<file path="config.mk">
export PLATFORM = ihp-sg13g2
export DESIGN_NAME = pc_sequencer_flat
export DESIGN_NICKNAME = d
export VERILOG_FILES = /design/src/rtl/pc_sequencer_pkg.sv /design/src/rtl/pc_sequencer_if.sv /design/src/rtl/pc_sequencer_next_pc_mux.sv /design/src/rtl/pc_sequencer.sv /design/src/flat_wrapper.sv
export SDC_FILE = /design/constraint.sdc
export NUM_CORES = 1
export LEC_CHECK = 0
export BUFFER_PORTS_ARGS = -buffer_cell sg13g2_buf_2
export CAP_MARGIN = 20
export CORE_AREA = 24 24 148 151
export DETAILED_ROUTE_END_ITERATION = 10
export DIE_AREA = 0 0 172 175
export GPL_TIMING_DRIVEN = 0
export HOLD_SLACK_MARGIN = 0.12
export PLACE_DENSITY_LB_ADDON = 0.3
export SLEW_MARGIN = 25
export SYNTH_ARGS = -nofsm -noshare
export SYNTH_HDL_FRONTEND = slang
export SYNTH_SLANG_ARGS = --single-unit
</file>
<file path="constraint.sdc">
create_clock -name clk -period 1.9 [get_ports clk]
set_input_delay 0.095 -clock clk [delete_from_list [all_inputs] [get_ports clk]]
set_output_delay 0.095 -clock clk [all_outputs]
set_load 0.02 [all_outputs]
</file>
<file path="src/rtl/pc_sequencer_pkg.sv">
// Shared types and constants for the next-PC sequencer: FSM states, PC select
// encoding, default vectors and the misaligned-target predicate.
package pc_seq_pkg;

    typedef enum logic [1:0] {
        ST_BOOT = 2'd0,
        ST_RUN  = 2'd1,
        ST_TRAP = 2'd2,
        ST_HALT = 2'd3
    } state_e;

    typedef enum logic [2:0] {
        SEL_RESET  = 3'd0,
        SEL_HOLD   = 3'd1,
        SEL_SEQ    = 3'd2,
        SEL_JUMP   = 3'd3,
        SEL_BRANCH = 3'd4,
        SEL_TRAP   = 3'd5
    } pc_sel_e;

    localparam logic [31:0] PC_INC                  = 32'd4;
    localparam logic [31:0] DEFAULT_RESET_VECTOR    = 32'h0000_0000;
    localparam logic [31:0] DEFAULT_TRAP_VECTOR     = 32'h0000_0100;
    localparam logic [31:0] MCAUSE_IADDR_MISALIGNED = 32'd0;

    // Jump targets have bit 0 cleared before the check, so only bit 1 matters there.
    function automatic logic target_misaligned(input logic        branch_taken,
                                               input logic [31:0] branch_target,
                                               input logic        jump,
                                               input logic [31:0] jump_target);
        return (branch_taken && (branch_target[1:0] != 2'b00)) || (jump && jump_target[1]);
    endfunction

endpackage

</file>
<file path="src/rtl/pc_sequencer_if.sv">
// Decode/branch-side bundle of the next-PC sequencer; clk and rst stay outside.
interface pc_sequencer_if;
    logic [31:0] pc_in;
    logic        imem_ready;
    logic        stall;
    logic        branch_taken;
    logic [31:0] branch_target;
    logic        jump;
    logic [31:0] jump_target;
    logic        halt_req;
    logic        resume;
    logic [31:0] pc_next;
    logic        retire;
    logic [31:0] instret;
    logic [31:0] mepc;
    logic        trap_pending;
    logic        halted;

    modport master (
        output pc_in, imem_ready, stall, branch_taken, branch_target,
               jump, jump_target, halt_req, resume,
        input  pc_next, retire, instret, mepc, trap_pending, halted
    );

    modport slave (
        input  pc_in, imem_ready, stall, branch_taken, branch_target,
               jump, jump_target, halt_req, resume,
        output pc_next, retire, instret, mepc, trap_pending, halted
    );
endinterface

</file>
<file path="src/rtl/pc_sequencer_next_pc_mux.sv">
// Combinational next-PC selector driven by the already priority-encoded select.
module next_pc_mux
    import pc_seq_pkg::*;
#(
    parameter logic [31:0] RESET_VECTOR = DEFAULT_RESET_VECTOR,
    parameter logic [31:0] TRAP_VECTOR  = DEFAULT_TRAP_VECTOR
) (
    input  pc_sel_e     sel_i,
    input  logic [31:0] pc_in_i,
    input  logic [31:0] branch_target_i,
    input  logic [31:0] jump_target_i,
    output logic [31:0] pc_next_o
);

    // Select the next PC source.
    always_comb begin
        pc_next_o = pc_in_i;
        case (sel_i)
            SEL_RESET:  pc_next_o = RESET_VECTOR;
            SEL_HOLD:   pc_next_o = pc_in_i;
            SEL_SEQ:    pc_next_o = pc_in_i + PC_INC;
            SEL_JUMP:   pc_next_o = jump_target_i & ~32'd1;
            SEL_BRANCH: pc_next_o = branch_target_i;
            SEL_TRAP:   pc_next_o = TRAP_VECTOR;
            default:    pc_next_o = pc_in_i;
        endcase
    end

endmodule

</file>
<file path="src/rtl/pc_sequencer.sv">
// Next-PC controller: boot/run/trap/halt FSM, retired-instruction counter and
// faulting-PC capture around a combinational next-PC mux.
module pc_sequencer
    import pc_seq_pkg::*;
#(
    parameter logic [31:0] RESET_VECTOR = DEFAULT_RESET_VECTOR,
    parameter logic [31:0] TRAP_VECTOR  = DEFAULT_TRAP_VECTOR
) (
    input  logic           clk,
    input  logic           rst,
    pc_sequencer_if.slave  bus
);

    state_e      state_q, state_d;
    logic [31:0] instret_q, instret_d;
    logic [31:0] mepc_q, mepc_d;
    pc_sel_e     sel_s;
    logic        retire_s;
    logic        misaligned_s;

    assign misaligned_s = target_misaligned(bus.branch_taken, bus.branch_target,
                                            bus.jump, bus.jump_target);

    // Next-state, PC select and retire decision.
    always_comb begin
        state_d  = state_q;
        mepc_d   = mepc_q;
        sel_s    = SEL_HOLD;
        retire_s = 1'b0;
        case (state_q)
            ST_BOOT: begin
                sel_s   = SEL_RESET;
                state_d = ST_RUN;
            end
            ST_RUN: begin
                if (!bus.imem_ready || bus.stall) begin
                    sel_s = SEL_HOLD;
                end else if (misaligned_s) begin
                    sel_s   = SEL_HOLD;
                    mepc_d  = bus.pc_in;
                    state_d = ST_TRAP;
                end else if (bus.halt_req) begin
                    sel_s    = SEL_HOLD;
                    retire_s = 1'b1;
                    state_d  = ST_HALT;
                end else if (bus.jump) begin
                    sel_s    = SEL_JUMP;
                    retire_s = 1'b1;
                end else if (bus.branch_taken) begin
                    sel_s    = SEL_BRANCH;
                    retire_s = 1'b1;
                end else begin
                    sel_s    = SEL_SEQ;
                    retire_s = 1'b1;
                end
            end
            ST_TRAP: begin
                sel_s   = SEL_TRAP;
                state_d = ST_RUN;
            end
            ST_HALT: begin
                if (bus.resume) begin
                    sel_s   = SEL_SEQ;
                    state_d = ST_RUN;
                end else begin
                    sel_s = SEL_HOLD;
                end
            end
            default: begin
                sel_s   = SEL_RESET;
                state_d = ST_BOOT;
            end
        endcase
    end

    assign instret_d = instret_q + {31'd0, retire_s};

    // State, retire counter and faulting-PC registers.
    always_ff @(posedge clk or posedge rst) begin
        if (rst) begin
            state_q   <= ST_BOOT;
            instret_q <= 32'd0;
            mepc_q    <= 32'd0;
        end else begin
            state_q   <= state_d;
            instret_q <= instret_d;
            mepc_q    <= mepc_d;
        end
    end

    next_pc_mux #(
        .RESET_VECTOR (RESET_VECTOR),
        .TRAP_VECTOR  (TRAP_VECTOR)
    ) u_mux (
        .sel_i           (sel_s),
        .pc_in_i         (bus.pc_in),
        .branch_target_i (bus.branch_target),
        .jump_target_i   (bus.jump_target),
        .pc_next_o       (bus.pc_next)
    );

    assign bus.retire       = retire_s;
    assign bus.instret      = instret_q;
    assign bus.mepc         = mepc_q;
    assign bus.trap_pending = (state_q == ST_TRAP);
    assign bus.halted       = (state_q == ST_HALT);

endmodule

</file>
<file path="src/flat_wrapper.sv">
// flat-port wrapper written by rule: the top's interface ports become plain ports
module pc_sequencer_flat import pc_seq_pkg::*;
#(
    parameter logic [31:0] RESET_VECTOR = DEFAULT_RESET_VECTOR,
    parameter logic [31:0] TRAP_VECTOR  = DEFAULT_TRAP_VECTOR
)
  (clk, rst, bus_pc_in, bus_imem_ready, bus_stall, bus_branch_taken, bus_branch_target, bus_jump, bus_jump_target, bus_halt_req, bus_resume, bus_pc_next, bus_retire, bus_instret, bus_mepc, bus_trap_pending, bus_halted);
  pc_sequencer_if bus_i ();
  input  logic clk;
  input  logic rst;
  input wire logic [$bits(bus_i.pc_in)-1:0] bus_pc_in;
  input wire logic [$bits(bus_i.imem_ready)-1:0] bus_imem_ready;
  input wire logic [$bits(bus_i.stall)-1:0] bus_stall;
  input wire logic [$bits(bus_i.branch_taken)-1:0] bus_branch_taken;
  input wire logic [$bits(bus_i.branch_target)-1:0] bus_branch_target;
  input wire logic [$bits(bus_i.jump)-1:0] bus_jump;
  input wire logic [$bits(bus_i.jump_target)-1:0] bus_jump_target;
  input wire logic [$bits(bus_i.halt_req)-1:0] bus_halt_req;
  input wire logic [$bits(bus_i.resume)-1:0] bus_resume;
  output wire logic [$bits(bus_i.pc_next)-1:0] bus_pc_next;
  output wire logic [$bits(bus_i.retire)-1:0] bus_retire;
  output wire logic [$bits(bus_i.instret)-1:0] bus_instret;
  output wire logic [$bits(bus_i.mepc)-1:0] bus_mepc;
  output wire logic [$bits(bus_i.trap_pending)-1:0] bus_trap_pending;
  output wire logic [$bits(bus_i.halted)-1:0] bus_halted;
  assign bus_i.pc_in = bus_pc_in;
  assign bus_i.imem_ready = bus_imem_ready;
  assign bus_i.stall = bus_stall;
  assign bus_i.branch_taken = bus_branch_taken;
  assign bus_i.branch_target = bus_branch_target;
  assign bus_i.jump = bus_jump;
  assign bus_i.jump_target = bus_jump_target;
  assign bus_i.halt_req = bus_halt_req;
  assign bus_i.resume = bus_resume;
  assign bus_pc_next = bus_i.pc_next;
  assign bus_retire = bus_i.retire;
  assign bus_instret = bus_i.instret;
  assign bus_mepc = bus_i.mepc;
  assign bus_trap_pending = bus_i.trap_pending;
  assign bus_halted = bus_i.halted;
  pc_sequencer #(.RESET_VECTOR(RESET_VECTOR), .TRAP_VECTOR(TRAP_VECTOR)) u_core (.clk(clk), .rst(rst), .bus(bus_i));
endmodule
</file>
-- Yosys cells after proc, flatten, opt, wreduce, memory -nomap -nowiden
Index checks and enable logic that the tools add are counted.
Widths: inputs -> output; s select.
- bits in registers: 66
- input port bits: 104
- output and inout bits: 99
- word-level logic and storage cells: 43
- $add $sub $neg: 2
- equal/unequal tests: 10
- multiplexer cells: 16
- bitwise gates (word level): 1
- reduce and logical (&&, ||, !) cells: 11
- operator list (operator ; number):
    $pmux 32 s5 ; 1
    $add 32x1->32 ; 1
    $add 32x3->32 const B ; 1
    $mux 3 ; 5
    $pmux 3 s4 ; 1
    $mux 2 ; 5
    $eq 3x2->1 const B ; 2
    $eq 3x3->1 const B ; 2
    $pmux 2 s3 ; 1
    $reduce_and 3->1 ; 2
    $eq 2x2->1 const B ; 2
    $ne 2x2->1 const B ; 2
    $logic_not 3->1 ; 1
    $mux 1 ; 3
    $ne 3x2->1 const B ; 1
    $eq 2x1->1 const B ; 1
    $logic_and 1x1->1 ; 2
    $logic_not 2->1 ; 1
    $logic_or 1x1->1 ; 2
    $reduce_bool 2->1 ; 1
    $reduce_or 2->1 ; 1
    $logic_not 1->1 ; 1
    $not 1->1 ; 1

-- Longest topological paths before layout
Gate-level depths: netlist (run 1).
- depth after elaboration: 8
- depth in mapped cells: 9
- gate-level depth less buffers: 6

-- Hierarchy
From an unflattened synthesis (run 1), not the netlist that was laid out.
- cell total of the unflattened synthesis: 441
- area, all modules: 7342.3 sq um
- by module, submodules not included (module ; instances ; cells an instance ; area each (sq um) ; sequential area each (sq um)):
    pc_sequencer ; 1 ; 211 ; 5038.6 ; 3233.3
    next_pc_mux ; 1 ; 230 ; 2303.7 ; 0.0

-- Worst setup path after synthesis (run 1)
OpenSTA, ideal clock, no wires.
- path type: flip-flop to flip-flop
- start: reg u_core.instret_q[1], in the netlist u_core.bus.instret[1]
- end: reg u_core.instret_q[31], in the netlist u_core.bus.instret[31]
- setup time: 0.124 ns
- arrival: 1.272 ns
- data required time: 1.776 ns
- setup slack: 0.504 ns
- cell stages (with the launch flop): 8
- buffers on the path: 1
- clock period less this slack: 1.396 ns
- path through: dfrbpq_1 -> and3_1 -> and4_1 -> nand4_1 -> buf_4 -> nor4_2 -> nand4_1 -> xnor2_1
- cells in the longest elaborated chain, start to end: 1
- RTL lines (item ; line ; text):
    from (decl) ; pc_sequencer.sv:15 ; logic [31:0] instret_q, instret_d;
    from (signal assigned) ; pc_sequencer.sv:86 ; instret_q <= instret_d;
    $add 32x1->32 ; pc_sequencer.sv:76 ; assign instret_d = instret_q + {31'd0, retire_s};
    named net u_core.instret_d[31] ; pc_sequencer.sv:15 ;
The timed path passes the listed nets, and every way through them passes these cells.
A chain may end at the register's enable or synchronous reset.

-- Final worst setup path (run 1)
- start: reg u_core.state_q[1]
- end: out bus_pc_next[14]
- cells in the longest elaborated chain, start to end: 4
- elaborated cells between the ends (all ways): 11
- classes of those cells: eq/ne (7); mux (2); reduce/logical (2)
- RTL lines (item ; line ; text):
    from (decl) ; pc_sequencer.sv:14 ; state_e state_q, state_d;
    from (signal assigned) ; pc_sequencer.sv:85 ; state_q <= state_d;
    $eq 2x2->1, or another cell as far along ; pc_sequencer.sv:30 ; case (state_q)
    $pmux 3 s4 (*) ; pc_sequencer.sv:30 ;
    $eq 3x3->1, or another cell as far along ; pc_sequencer_next_pc_mux.sv:18 ; case (sel_i)
    $pmux 32 s5 (*) ; pc_sequencer_next_pc_mux.sv:18 ;
    to (decl) ; flat_wrapper.sv:20 ; output wire logic [$bits(bus_i.pc_next)-1:0] bus_pc_next;
Mark *: on every way between the ends. The rest lies on a longest branch, timed or not.

==> results of run 1 <==
-- stage by stage --
stage               hold slack (ns)  setup slack [ns]  power [mW]  cell area (sq um)  instances
detailed placement            0.261             0.155        3.32               9410        666
global placement              0.256           -0.0354        3.28               9200        637
CTS                           0.130           0.00923        4.46              10500        731
finish                        0.142             0.118        4.44              10500        731
floorplan                     0.177             0.443        2.84               7480        447
global route                  0.159          -0.00545        4.63              10500        731
-- critical path: stages, from the launching register on --
cell,delay [ns]
dfrbpq_1,0.17
buf_2,0.11
nor4_2,0.19
and4_1,0.19
buf_1,0.12
buf_1,0.12
buf_2,0.15
a22oi_1,0.11
o21ai_1,0.07
buf_2,0.13
-- registers in the layout, summed over array words and instances (netlist names) --
signal	flops
u_core.bus.instret	32
u_core.bus.mepc	32
u_core.state_q	2
-- repair_timing --
action                                 4_1_cts  5_1_grt
endpoints found under the hold margin       33        0
setup endpoints to repair                   21       31
hold buffers                                34        0
gates resized for setup                      4       12
-- area by class of cell --
| type | instances | area share |
|---|---|---|
| buffer | 41 | 0.0462 |
| inverter | 10 | 0.00519 |
| clock buffer | 17 | 0.0373 |
| sequential | 66 | 0.308 |
| timing repair buffer | 253 | 0.239 |
| clock inverter | 14 | 0.00726 |
| multi-input combinational | 330 | 0.357 |
-- placed cells by master, fill, tap and decap left out, types with 27 or more instances in the layout --
master	count
buf_1	37
dfrbpq_1	66
nand2_1	28
mux2_1	30
o21ai_1	58
nor2_1	27
a22oi_1	29
dlygate4sd3_1	34
xnor2_1	40
buf_2	204
-- where the power goes --
| part | total, mW | switching, mW | internal [mW] |
|---|---|---|---|
| sequential | 2.29 | 0.0944 | 2.20 |
| combinational | 1.06 | 0.580 | 0.483 |
| clock | 1.08 | 0.426 | 0.656 |
| total | 4.44 | 1.10 | 3.34 |
-- layer usage --
| metal | vias up | track usage | share of wire |
|---|---|---|---|
| Metal4 | 0 | 0.00205 | 0.032 |
| Metal5 | - | 0 | 0 |
| Metal1 | 2196 | - | - |
| Metal2 | 2017 | 0.249 | 0.54 |
| Metal3 | 124 | 0.151 | 0.43 |
-- logic make-up (layout without fill, tap and decap cells) --
logic type | Yosys count | after routing | share of synthesized area
buf+inv | 51 | 335 | 0.0718
compound gates | 110 | 110 | 0.144
mux | 31 | 31 | 0.0755
simple gates | 134 | 134 | 0.170
flops | 66 | 66 | 0.432
xor+xnor | 55 | 55 | 0.107
-- worst max path at each step --
stage,to
2_1_floorplan,u_core.bus.instret[0]
3_3_place_gp,u_core.bus.mepc[9]
3_5_place_dp,bus_pc_next[23]
4_1_cts,bus_pc_next[8]
5_1_grt,bus_pc_next[28]
6_report,bus_pc_next[14]
==> flow_summary.yaml, run 1 <==
cts:
  clock_sink_count: 66
  clock_latency_ns: 0.33
  cts_setup_buffers: 0
  clk_path_buf_depth: 2
  cts_tree: "done"
  clockRootBuffer: "buf_4"
  htree_num_levels: 4
  path_clk_slew_ns: 0.03
  numCtsBuffers: 17
layout:
  fin_nets: 823
  fillers: 715
  final_core_util: 0.701
  multi_input_area_sq_um: 3740
  antenna_cells: 0
  syn2layout_area_growth_pct: 40.4
  seq_area_sq_um: 3230
  drive_above_1_share: 0.343
floorplan:
  taps: 0
  dieArea_sq_um: 30100
  dieHeight_microns: 175
  ios: 203
  rows: 32
  initial_core_util: 0.499
  core_sq_um: 15000
  die_x_microns: 172
routing:
  via_per_inst: 5.93
  drc_errors: 0
  metal4_length_microns: 708
  routed-via-count: 4337
  drtPass1Iterations: 4
  metal3_length_microns: 9670
  drt-initial-drc-count: 311
  wirelength_microns: 22400
  ant_nets: 0
  wl_per_cell_microns: 30.6
  metal2Wirelength_microns: 12000
critical_path:
  cp-start-kind: "register"
  cp-end-kind: "output port"
  cp.required_ns: 1.80
  reg2regPathDepth: 7
  startpoint: "u_core.state_q[1]"
  critPathArrivalTime_ns: 1.69
  rr_endpoint: "u_core.bus.instret[31]"
  crit_fanout: 8
  r2r_start: "u_core.bus.instret[2]"
  r2r_slack_ns: 0.38
  path_class: "reg -> out"
synthesis:
  syn-num-nets: 551
  synthFlopType: "dfrbpq_1"
  yosysSeqAreaShare: 0.432
  synthDominantCellAreaShare: 0.432
  syn-cell-area_sq_um: 7480
  synth_common_cells: "66 x dfrbpq_1, 58 x o21ai_1, 40 x xnor2_1"
  synthDistinctLibCells: 32
  ys_ff_latch: 66
  netlist_instances: 447
  synth.most_common_cell: "dfrbpq_1"
  synth_area_leaders: "dfrbpq_1 43%, xnor2_1 7.8%, mux2_1 7.3%, o21ai_1 7.0%, a22oi_1 4.2%"
  synth_top_area_cell: "dfrbpq_1"
  ys_warn_count: 1
  syn_avg_cell_area_sq_um: 16.7
place:
  dp_hpwl_microns: 18000
  gp_congestion: 0.592
  port_buffers: 190
worst_hold_path:
  hold_class: "in -> reg"
  hold_start: "bus_jump_target[1]"
  min_to: "u_core.bus.instret[0]"
  hold_depth: 5
timing:
  setup_tns_ns: 0
  slew-limit-headroom: 0.859
  period_share: 0.938
  period_needed_ns: 1.78
  tightest_slew_ns: 0.353
  drv_fanout: 1
  fmax_ghz: 0.561
  slew_viol_final: 0
  fin_skew_ns: 0.00567
  setup_violations: 0
  hold_viol: 0
status:
  violations: "fanout limit"
  status: "finished with violations"
power_and_ir_drop:
  p_leak_nw: 363
  power.ir.vdd_worst_uv: 6780
  power_density_nw_per_um2: 423
global_routing:
  gr-usage-all-layers: 0.0981
  grt_overflow_total: 0
  grt_pass1_vias: 4543
  grt_max_degree: 17
  grt_pass1_wl_microns: 32900
  antenna_found_initial: 0
job:
  cap_viol_max_count: 0
(Power assumes the default switching activity.)
==> inputs of run 2 (changes only) <==
- clock period: 1.9 -> 1.85 ns (I/O delays scaled with it)
==> flow_summary.yaml, run 2 (same netlist as run 1, synthesis figures left out) <==
timing:
  period_needed_ns: 1.76
  slew_viol_final: 0
  fin_skew_ns: 0.00697
  tightest_slew_ns: 0.353
  drv_fanout: 1
  fmax_ghz: 0.567
  hold_viol: 0
  whs_ns: 0.137
  slew-limit-headroom: 0.859
  period_share: 0.954
  setup_ws_ns: 0.0851
  setup_violations: 0
critical_path:
  path_class: "reg -> out"
  cp-start-kind: "register"
  crit_fanout: 8
  critPathArrivalTime_ns: 1.67
  cp.required_ns: 1.76
  path_depth: 10
  cp_num_buf_inv: 5
  reg2regPathDepth: 7
  crit_path_frequent_cell: "buf_2"
  slowest_delay_ns: 0.17
  cp-end-kind: "output port"
  critPathSlowestCell: "dfrbpq_1"
  crit_chain: "buf_2 > nor2b_2 > a21oi_1 > a21oi_1 > buf_2 > buf_1 > buf_2 > a21oi_1 > o21ai_1 > buf_2"
  cp_top_family: "buffers and inverters"
layout:
  final_common_cell: "buf_2"
  drive_above_1_share: 0.351
  stdcell_count: 734
  syn2layout_area_growth_pct: 41.1
  antenna_cells: 0
  design_area_sq_um: 10600
  mostFrequentLayoutCells: "207 x buf_2, 66 x dfrbpq_1, 58 x o21ai_1"
  fillers: 718
  fin_nets: 826
job:
  cap_viol_max_count: 0
cts:
  htree_num_levels: 4
  clk_path_buf_depth: 2
  clockRootBuffer: "buf_4"
  cts_tree: "done"
  clock_latency_ns: 0.33
  numCtsBuffers: 17
  clock_sink_count: 66
  path_clk_slew_ns: 0.03
place:
  place_area_sq_um: 9410
  gp_congestion: 0.592
  dpl_worst_slack_ns: 0.110
  dp.cells: 666
  dp_hpwl_microns: 18000
  port_buffers: 190
routing:
  routed-via-count: 4371
  ant_nets: 0
  drt-initial-drc-count: 327
  wirelength_microns: 22500
  metal2Wirelength_microns: 12000
  metal4_length_microns: 859
  drtPass1Iterations: 4
  wl_per_cell_microns: 30.6
  via_per_inst: 5.96
  drc_errors: 0
  metal3_length_microns: 9660
power_and_ir_drop:
  power_mw: 4.56
  power.ir.vdd_worst_uv: 7260
  power_density_nw_per_um2: 432
  p_leak_nw: 360
global_routing:
  grt_pass1_wl_microns: 33000
  grt_overflow_total: 0
  grt_pass1_vias: 4551
  antenna_found_initial: 0
  gr-usage-all-layers: 0.0983
  grt_max_degree: 17
floorplan:
  core_sq_um: 15000
  ios: 203
  taps: 0
  die_x_microns: 172
  dieArea_sq_um: 30100
  initial_core_util: 0.499
  dieHeight_microns: 175
  rows: 32
worst_hold_path:
  hold_class: "in -> reg"
  hold_depth: 5
status:
  status: "finished with violations"
  violations: "fanout limit"
==> run 2: changes by cell type in the layout (fill, tap and decap cells not counted), sizes merged <==
cell / change
buf: +3
==> run 2: layer usage <==
layer | global-route usage | part of all wire
Metal2 | 0.249 | 0.53
Metal3 | 0.151 | 0.43
Metal5 | 0 | 0
Metal4 | 0.00205 | 0.038
==> run 2: area by class of cell <==
class,instances,area [sq um],area share
clock buffers,17,392,0.0371
repair buffers,256,2560,0.243
clock inverters,14,76.2,0.00722
inverters,10,54.4,0.00516
flip-flops and latches,66,3230,0.306
multi-input cells,330,3740,0.355
plain buffers,41,490,0.0464
==> run 2: final timing paths <==
kind                                     startpoint                      to  slack, ns
worst max-delay path              u_core.state_q[1]          bus_pc_next[8]       0.09
worst min-delay path             bus_jump_target[1]   u_core.bus.instret[0]       0.14
worst max register to register    u_core.state_q[0]  u_core.bus.instret[31]       0.33
worst min register to register  u_core.bus.mepc[29]     u_core.bus.mepc[29]       0.29
max in group asynchronous                       rst      u_core.bus.mepc[4]       0.99
min in group asynchronous                       rst     u_core.bus.mepc[23]       0.28
==> run 2: power breakdown <==
part | total (mW) | switching, mW | internal [mW]
Sequential | 2.35 | 0.0978 | 2.26
Clock | 1.11 | 0.437 | 0.674
Combinational | 1.10 | 0.596 | 0.501
==> run 2: worst reg2reg max path, delay by kind of cell (launching register included) <==
family	cells	stage delay (ns)
xor+xnor	1	0.13
buf+inv	2	0.22
flops	1	0.23
simple gates	4	0.80
==> run 2: timing repair <==
item | 4_1_cts | 5_1_grt
pin swaps | 0 | 2
resized for setup | 8 | 18
hold buffers | 34 | 0
setup buffers | 0 | 3
endpoints found under the hold margin | 33 | 0
setup endpoints to repair | 32 | 32
==> run 2: metrics by stage <==
stage                     utilization  TNS, ns
after global routing            0.704   -0.115
after floorplan                     -        0
final                           0.704        0
after global placement          0.614    -4.49
after CTS                       0.698        0
after detailed placement        0.628        0
==> inputs of run 3 (changes only) <==
- SETUP_SLACK_MARGIN: not set -> 0.3
==> flow_summary.yaml, run 3 (same netlist as run 1, synthesis figures left out) <==
status:
  status: "finished with violations"
  violations: "fanout limit"
cts:
  numCtsBuffers: 17
  htree_num_levels: 4
  clk_path_buf_depth: 2
  clock_sink_count: 66
  clockRootBuffer: "buf_4"
  path_clk_slew_ns: 0.03
  clock_latency_ns: 0.33
  cts_tree: "done"
timing:
  tightest_slew_ns: 0.353
  slew_viol_final: 0
  hold_viol: 0
  fmax_ghz: 0.618
  slew-limit-headroom: 0.859
  setup_violations: 0
  fin_skew_ns: 0.00612
  setup_tns_ns: 0
  period_needed_ns: 1.62
  drv_fanout: 1
  setup_ws_ns: 0.231
  rsz0062_at_grt: "yes"
  period_share: 0.875
  whs_ns: 0.148
layout:
  final_common_cell: "buf_2"
  stdcell_count: 756
  fin_nets: 848
  drive_above_1_share: 0.393
  syn2layout_area_growth_pct: 51.4
  fillers: 649
  mostFrequentLayoutCells: "207 x buf_2, 61 x dfrbpq_1, 58 x o21ai_1"
  antenna_cells: 0
critical_path:
  cp-start-kind: "register"
  cp-end-kind: "output port"
  path_class: "reg -> out"
  cp.required_ns: 1.76
  crit_fanout: 8
  critPathArrivalTime_ns: 1.53
  reg2regPathDepth: 8
place:
  port_buffers: 190
  gp_congestion: 0.592
  dpl_worst_slack_ns: 0.110
  dp.cells: 666
  dp_hpwl_microns: 18000
worst_hold_path:
  hold_class: "in -> reg"
  hold_depth: 5
routing:
  drt-initial-drc-count: 316
  ant_nets: 0
  wirelength_microns: 23300
  drtPass1Iterations: 4
  routed-via-count: 4516
  drc_errors: 0
  wl_per_cell_microns: 30.9
  via_per_inst: 5.97
floorplan:
  initial_core_util: 0.499
  core_sq_um: 15000
  rows: 32
  dieHeight_microns: 175
  die_x_microns: 172
  dieArea_sq_um: 30100
  ios: 203
  taps: 0
job:
  cap_viol_max_count: 0
power_and_ir_drop:
  power_mw: 4.69
  p_leak_nw: 338
  power_density_nw_per_um2: 414
  power.ir.vdd_worst_uv: 6310
global_routing:
  grt_max_degree: 17
  grt_overflow_total: 0
  grt_pass1_vias: 4577
  antenna_found_initial: 0
  grt_pass1_wl_microns: 33500
  gr-usage-all-layers: 0.100
==> run 3: changes by cell type in the layout (fill, tap and decap cells not counted), moves of 4 or more <==
cell      change
buf_16       +10
buf_8        +10
a21oi_1       -6
a21oi_2       +6
nor2_1        -6
nor2_2        +6
dfrbpq_1      -5
dfrbpq_2      +5
buf_1         +4
==> run 3: per-layer routing <==
metal,vias up,GRT usage,wire (microns)
Metal1,2249,-,-
Metal2,2097,0.255,12600
Metal3,170,0.154,9930
Metal4,0,0.00146,785
Metal5,-,0,0
==> run 3: where the power goes <==
part           switching (mW)  total [mW]  internal, mW
Clock                   0.438        1.11         0.674
Combinational           0.626        1.22         0.593
Sequential              0.101        2.36          2.26
==> run 3: path summary, 6_finish.rpt <==
path	from	end	slack, ns
max	u_core.state_q[1]	bus_pc_next[15]	0.23
min	bus_jump_target[1]	u_core.bus.instret[0]	0.15
max reg2reg	u_core.bus.instret[9]	u_core.bus.instret[24]	0.40
min reg2reg	u_core.bus.mepc[29]	u_core.bus.mepc[29]	0.29
max in group asynchronous	rst	u_core.bus.mepc[4]	0.98
min in group asynchronous	rst	u_core.bus.mepc[23]	0.28
==> run 3: area by class of cell <==
class                   instances  area (sq um)  share of cell area
flip-flops and latches         66          3240               0.286
clock buffers                  17           392              0.0346
multi-input cells             330          3810               0.337
repair buffers                278          3010               0.266
clock inverters                14          76.2             0.00673
plain buffers                  41           728              0.0643
inverters                      10          56.2             0.00497
==> run 3: worst max-delay path, stage by stage (launching register included) <==
cell and delay [ns]:
dfrbpq_2 0.19, buf_8 0.08, nor3_2 0.11, nand3_1 0.14
a21oi_2 0.12, buf_4 0.13, buf_4 0.11, o21ai_1 0.07
o21ai_1 0.12, buf_2 0.13
==> run 3: stage by stage <==
step	util	area (sq um)
after floorplan	-	7480
final	0.756	11300
after global placement	0.614	9200
after CTS	0.738	11000
after detailed placement	0.628	9410
after global routing	0.756	11300
==> run 3: timing repair <==
action / CTS / global route
endpoints found under the setup margin: 32 / 68
pin swaps: 26 / 31
gates resized for setup: 77 / 26
setup buffers: 10 / 15
hold buffers: 34 / 0
hold endpoints to repair: 33 / 0
